<file path="src/rtl/sram_wmask_param.sv">
// Parametrised single-port synchronous SRAM with per-lane write mask,
// 1- or 2-edge read latency, read-valid strobe and optional post-reset zero fill.
module sram_wmask_param #(
  parameter int WIDTH      = 160,
  parameter int DEPTH      = 16,
  parameter int ADDR_W     = 4,
  parameter int NLANE      = 10,
  parameter int RD_LAT     = 1,
  parameter int CLR_ON_RST = 1,
  parameter int WRITE_THRU = 0
) (
  input  logic              CLK,
  input  logic              RESET_N,
  input  logic              CEN,
  input  logic              WEN,
  input  logic [ADDR_W-1:0] A,
  input  logic [WIDTH-1:0]  D,
  input  logic [NLANE-1:0]  BWEN,
  output logic [WIDTH-1:0]  Q,
  output logic              QV,
  output logic              BUSY
);

  localparam int LW = WIDTH / NLANE;

  typedef enum logic {S_IDLE, S_CLEAR} state_t;

  state_t            state, state_nx;
  logic [ADDR_W-1:0] ptr;
  logic              clr_we;
  logic [WIDTH-1:0]  mem [DEPTH];

  logic              acc, in_rng, do_wr;
  logic [WIDTH-1:0]  old_word, merged;
  logic [WIDTH-1:0]  rd_word_p0;
  logic              vld_p0;
  logic [WIDTH-1:0]  out_word;
  logic              out_vld;

  always_ff @(posedge CLK) begin
    if (!RESET_N) state <= (CLR_ON_RST != 0) ? S_CLEAR : S_IDLE;
    else          state <= state_nx;
  end

  always_comb begin
    state_nx = state;
    if (state == S_CLEAR && ptr == ADDR_W'(DEPTH - 1)) state_nx = S_IDLE;
  end

  always_comb begin
    BUSY   = (state == S_CLEAR);
    clr_we = (state == S_CLEAR) && RESET_N;
  end

  always_ff @(posedge CLK) begin
    if (!RESET_N)    ptr <= '0;
    else if (clr_we) ptr <= ptr + 1'b1;
  end

  // Stage 0: request decode, array lookup and lane merge
  always_comb begin
    acc      = !BUSY && !CEN && RESET_N;
    in_rng   = (32'(A) < 32'(DEPTH));
    do_wr    = acc && !WEN && in_rng;
    old_word = in_rng ? mem[A] : '0;
    merged   = old_word;
    for (int l = 0; l < NLANE; l++) begin
      if (!BWEN[l]) merged[l*LW +: LW] = D[l*LW +: LW];
    end
    vld_p0     = acc && (WEN || (WRITE_THRU != 0));
    rd_word_p0 = WEN ? old_word : (in_rng ? merged : '0);
  end

  always_ff @(posedge CLK) begin
    if (clr_we) begin
      mem[ptr] <= '0;
    end else if (do_wr) begin
      for (int l = 0; l < NLANE; l++) begin
        if (!BWEN[l]) mem[A][l*LW +: LW] <= D[l*LW +: LW];
      end
    end
  end

  // Stage 1: optional extra register for the two-edge read latency
  generate
    if (RD_LAT == 2) begin : g_lat2
      logic [WIDTH-1:0] data_p1;
      logic             vld_p1;
      always_ff @(posedge CLK) begin
        if (!RESET_N) begin
          vld_p1  <= 1'b0;
          data_p1 <= '0;
        end else begin
          vld_p1 <= vld_p0;
          if (vld_p0) data_p1 <= rd_word_p0;
        end
      end
      assign out_word = data_p1;
      assign out_vld  = vld_p1;
    end else begin : g_lat1
      assign out_word = rd_word_p0;
      assign out_vld  = vld_p0;
    end
  endgenerate

  // Output stage: Q holds between accepted results
  always_ff @(posedge CLK) begin
    if (!RESET_N) begin
      Q  <= '0;
      QV <= 1'b0;
    end else begin
      QV <= out_vld;
      if (out_vld) Q <= out_word;
    end
  end

endmodule

</file>
<file path="config.mk">
export PLATFORM = asap7
export DESIGN_NAME = sram_wmask_param
export DESIGN_NICKNAME = d
export VERILOG_FILES = /design/src/rtl/sram_wmask_param.sv
export SDC_FILE = /design/constraint.sdc
export NUM_CORES = 2
export LEC_CHECK = 0
export BUFFER_PORTS_ARGS = -buffer_cell BUFx4_ASAP7_75t_R
export CORE_ASPECT_RATIO = 0.75
export CORE_MARGIN = 3
export CORE_UTILIZATION = 30
export CORNER = TC
export DETAILED_ROUTE_END_ITERATION = 10
export PLACE_DENSITY = 0.54
export SYNTH_ARGS = -nofsm -noshare
export SYNTH_HDL_FRONTEND = slang
export SYNTH_SLANG_ARGS = --single-unit
</file>
<file path="constraint.sdc">
# times in ps, capacitances in fF
create_clock -name CLK -period 910 [get_ports CLK]
set_input_delay 45.5 -clock CLK [delete_from_list [all_inputs] [get_ports CLK]]
set_output_delay 45.5 -clock CLK [all_outputs]
set_load 5 [all_outputs]
</file>
==> metrics.txt <==
routed wl M3 32.5 mm; Iter 0 DRT Violations 4341; Worst setup startpoint BUSY; worst hold margin 29.4 ps; crit path launch type flip-flop; Leakage 2110 nW; min Tclk post-route 646 ps; Relative slew margins -0.256; clock network latency to the later pin of the worst-skew pair 139 ps; sum of routed wire segments on M2 28.1 mm; Fin Setup TNS 0 ps; last weighted congestion value of the routability-driven placer 0.590; worst setup timing slack at the placement stage 277 ps; syn nets 15900; critical-path cell with the highest stage delay AND3x1_ASAP7_75t_R; clock slew seen by the registers of the worst setup and hold paths 18 ps; run status complete, but fails checks; total placed instance area 1940 um^2; CTS Sinks 2726; post-DR vias/cell 9.57; period utilisation layout 0.710; horizontal die dimension 99.6 um; antenna violation net count after detailed routing 0; Clock Skews 10.9 ps; Post-Layout Inst Area 2110 um^2; port bufs 339; detailed placement HPWL 42.6 mm; wirelength, routed 72.0 mm; number of post-CTS setup repair buffers 0; synthesis-to-finish area growth 6.86%; flip-flop and latch count after synthesis 2726; Clock Tree Root BUFx24_ASAP7_75t_R; number of placement rows 259; TritonCTS clock tree done; largest area contributor in the netlist DFFHQNx1_ASAP7_75t_R; path type of the worst setup path reg2reg; worst-case clock buffer depth 4; detailed-route DRC error count 0; measured slew at the worst slew-check pin 402 ps; depth of the worst hold-timing path 6; number of cells in the finished layout apart from fillers 16900; total M4 wirelength after detailed routing 9.09 mm; most frequent cell after synthesis DFFHQNx1_ASAP7_75t_R; top post-synthesis cells by area DFFHQNx1_ASAP7_75t_R (40%), OA211x2_ASAP7_75t_R (15%), AO21x1_ASAP7_75t_R (7.3%); Layout Nets 16100; endpoint of the most critical setup path mem[7][105]; crit path cell chain AND2x4 > AND3x1 > BUFx10 > AND3x1 > BUFx10 > OAI21x1 > AOI21x1; FMAX 1550 MHz; number of distinct library cells after synthesis 37; number of setup violations in the final report 0; drt wl/cell 4.26 um; Total Routing Usage GR 0.107; proportion of synthesized chip area in sequential cells 0.403; FF-to-FF Start BUSY; Max Transition Viols Final 117; leading post-synthesis cells by instance count DFFHQNx1_ASAP7_75t_R (2726), OA211x2_ASAP7_75t_R (2614), INVx1_ASAP7_75t_R (1896); vias after detailed routing 162000; data required time at the worst endpoint 1024 ps; fin worst setup slack 264 ps; Synthesis Warnings 1; cells after synthesis 15700; effective utilization at floorplan 0.301; Max Cap Violations 0; number of diodes 0; H-Tree Depth 4; post-synth design cell area 1970 um^2; violated checks slew limit; unrepaired setup endpoints after global routing false; area of the core 6540 um^2; register-to-register setup slack 264 ps; Worst R2R Path Depth 7; Die Outline Area 7590 um^2; remaining global-route overflow 0; fraction of synthesized cell area taken by the top area cell type 0.403; path type of the worst min-delay path in2reg; mean post-synth cell area 0.125 um^2; most used flip-flop cell after synthesis DFFHQNx1_ASAP7_75t_R; total clock buffers created by CTS 161; hold violation count in the final report 0; total power 8.35 mW; number of global-route vias before repair 131000; maximum number of pins on one net before global-route repair 179; first-pass detailed-route iteration total 6; number of placed instances, taps included 15600; first-pass GRT wire length 96.7 mm; share of cells above drive strength 1 0.312; maximum vdd drop 0.00220 V; worst endpoint data arrival time 760 ps; endpoint class of the critical path flip-flop; CP peak stage delay 110 ps; number of placed I/O pins 340; post-synthesis async set-or-reset flop share 0; pwr dens 3960 nW/um^2; height of the die 76.2 um; highest fanout seen on the critical path 74; post-layout util 0.322; critical register-to-register path endpoint mem[7][105]
[power by group]
part / internal [mW] / switching [mW]
registers: 3.85 / 0.171
logic: 0.403 / 0.444
clock network: 2.10 / 1.39
total: 6.35 / 2.00
[repair_timing]
| item | 4_1_cts | 5_1_grt |
|---|---|---|
| resized for setup | 0 | 0 |
| setup endpoints to repair | 0 | 0 |
| hold buffers | 1051 | 0 |
| hold endpoints to repair | 2517 | 0 |
[cell type report]
class,instances,area (um^2)
clock buffer,249,84.7
clock inverter,34,5.89
fill,30200,4430
inverter,1898,83.2
multi-input combinational,9462,967
sequential,2726,795
tap,909,26.5
timing repair buffer,1647,145
[worst max-delay path, delay by kind of cell (launching register included)]
kind	cells	cell delay, ps
AND/OR/NAND/NOR	3	235
buffers and inverters	2	128
AO/OA/AOI/OAI	2	123
flip-flops	1	73
[worst min-delay path by stage]
stage / slack (ps) / endpoint / from
3_3_place_gp: 51 / mem[9][69] / mem[9][69]
6_report: 29 / mem[13][67] / BWEN[4]
3_5_place_dp: 52 / mem[9][69] / mem[9][69]
2_1_floorplan: 47 / ptr[1] / RESET_N
5_1_grt: 17 / mem[13][67] / BWEN[4]
4_1_cts: 0.02 / mem[2][11] / WEN
[cells by family (layout without fill, tap and decap cells)]
logic type	after synthesis	count (layout)	synth area share
buf+inv	3535	3828	0.106
flops	2726	2726	0.403
simple gates	3464	3464	0.156
compound gates	5996	5996	0.334
xor+xnor	2	2	0.000163
[routing by layer]
layer  global-route usage  part of all wire
M3                  0.205              0.45
M7               0.000332           0.00039
M5                 0.0212             0.032
M4                 0.0351              0.13
M6              0.0000241           0.00025
M2                  0.261              0.39
[sequential cells by signal, indices dropped and copies added (netlist names)]
name and flops:
mem 2560, BUSY 1, QV 1, Q 160, ptr 4
[layout by cell type (no fill, tap or decap), types with 3 or more instances in the layout]
cell type               instances
NAND3x1_ASAP7_75t_R             3
BUFx3_ASAP7_75t_R             142
AND2x2_ASAP7_75t_R             93
OR5x1_ASAP7_75t_R               3
BUFx4_ASAP7_75t_R             336
BUFx24_ASAP7_75t_R            175
AND4x1_ASAP7_75t_R            189
AO21x1_ASAP7_75t_R           1633
AO21x2_ASAP7_75t_R             85
OR3x1_ASAP7_75t_R             590
INVx5_ASAP7_75t_R               8
AO32x1_ASAP7_75t_R              4
NOR2x1_ASAP7_75t_R             43
NOR2x2_ASAP7_75t_R              4
AOI21x1_ASAP7_75t_R           856
AO221x2_ASAP7_75t_R            40
BUFx4f_ASAP7_75t_R             26
AO221x1_ASAP7_75t_R           275
INVx3_ASAP7_75t_R              12
DFFHQNx1_ASAP7_75t_R         2726
OA21x2_ASAP7_75t_R            146
AND3x1_ASAP7_75t_R           1075
OR2x2_ASAP7_75t_R              62
AND5x2_ASAP7_75t_R              5
CKINVDCx12_ASAP7_75t_R          5
OR4x1_ASAP7_75t_R               4
BUFx10_ASAP7_75t_R             68
INVx4_ASAP7_75t_R               4
OA211x2_ASAP7_75t_R          2614
INVx8_ASAP7_75t_R               3
INVx1_ASAP7_75t_R            1893
OAI21x1_ASAP7_75t_R           341
NAND2x1_ASAP7_75t_R          1375
BUFx2_ASAP7_75t_R            1076
BUFx6f_ASAP7_75t_R             71
AND4x2_ASAP7_75t_R             15
Power figures use the tool's default switching activity.
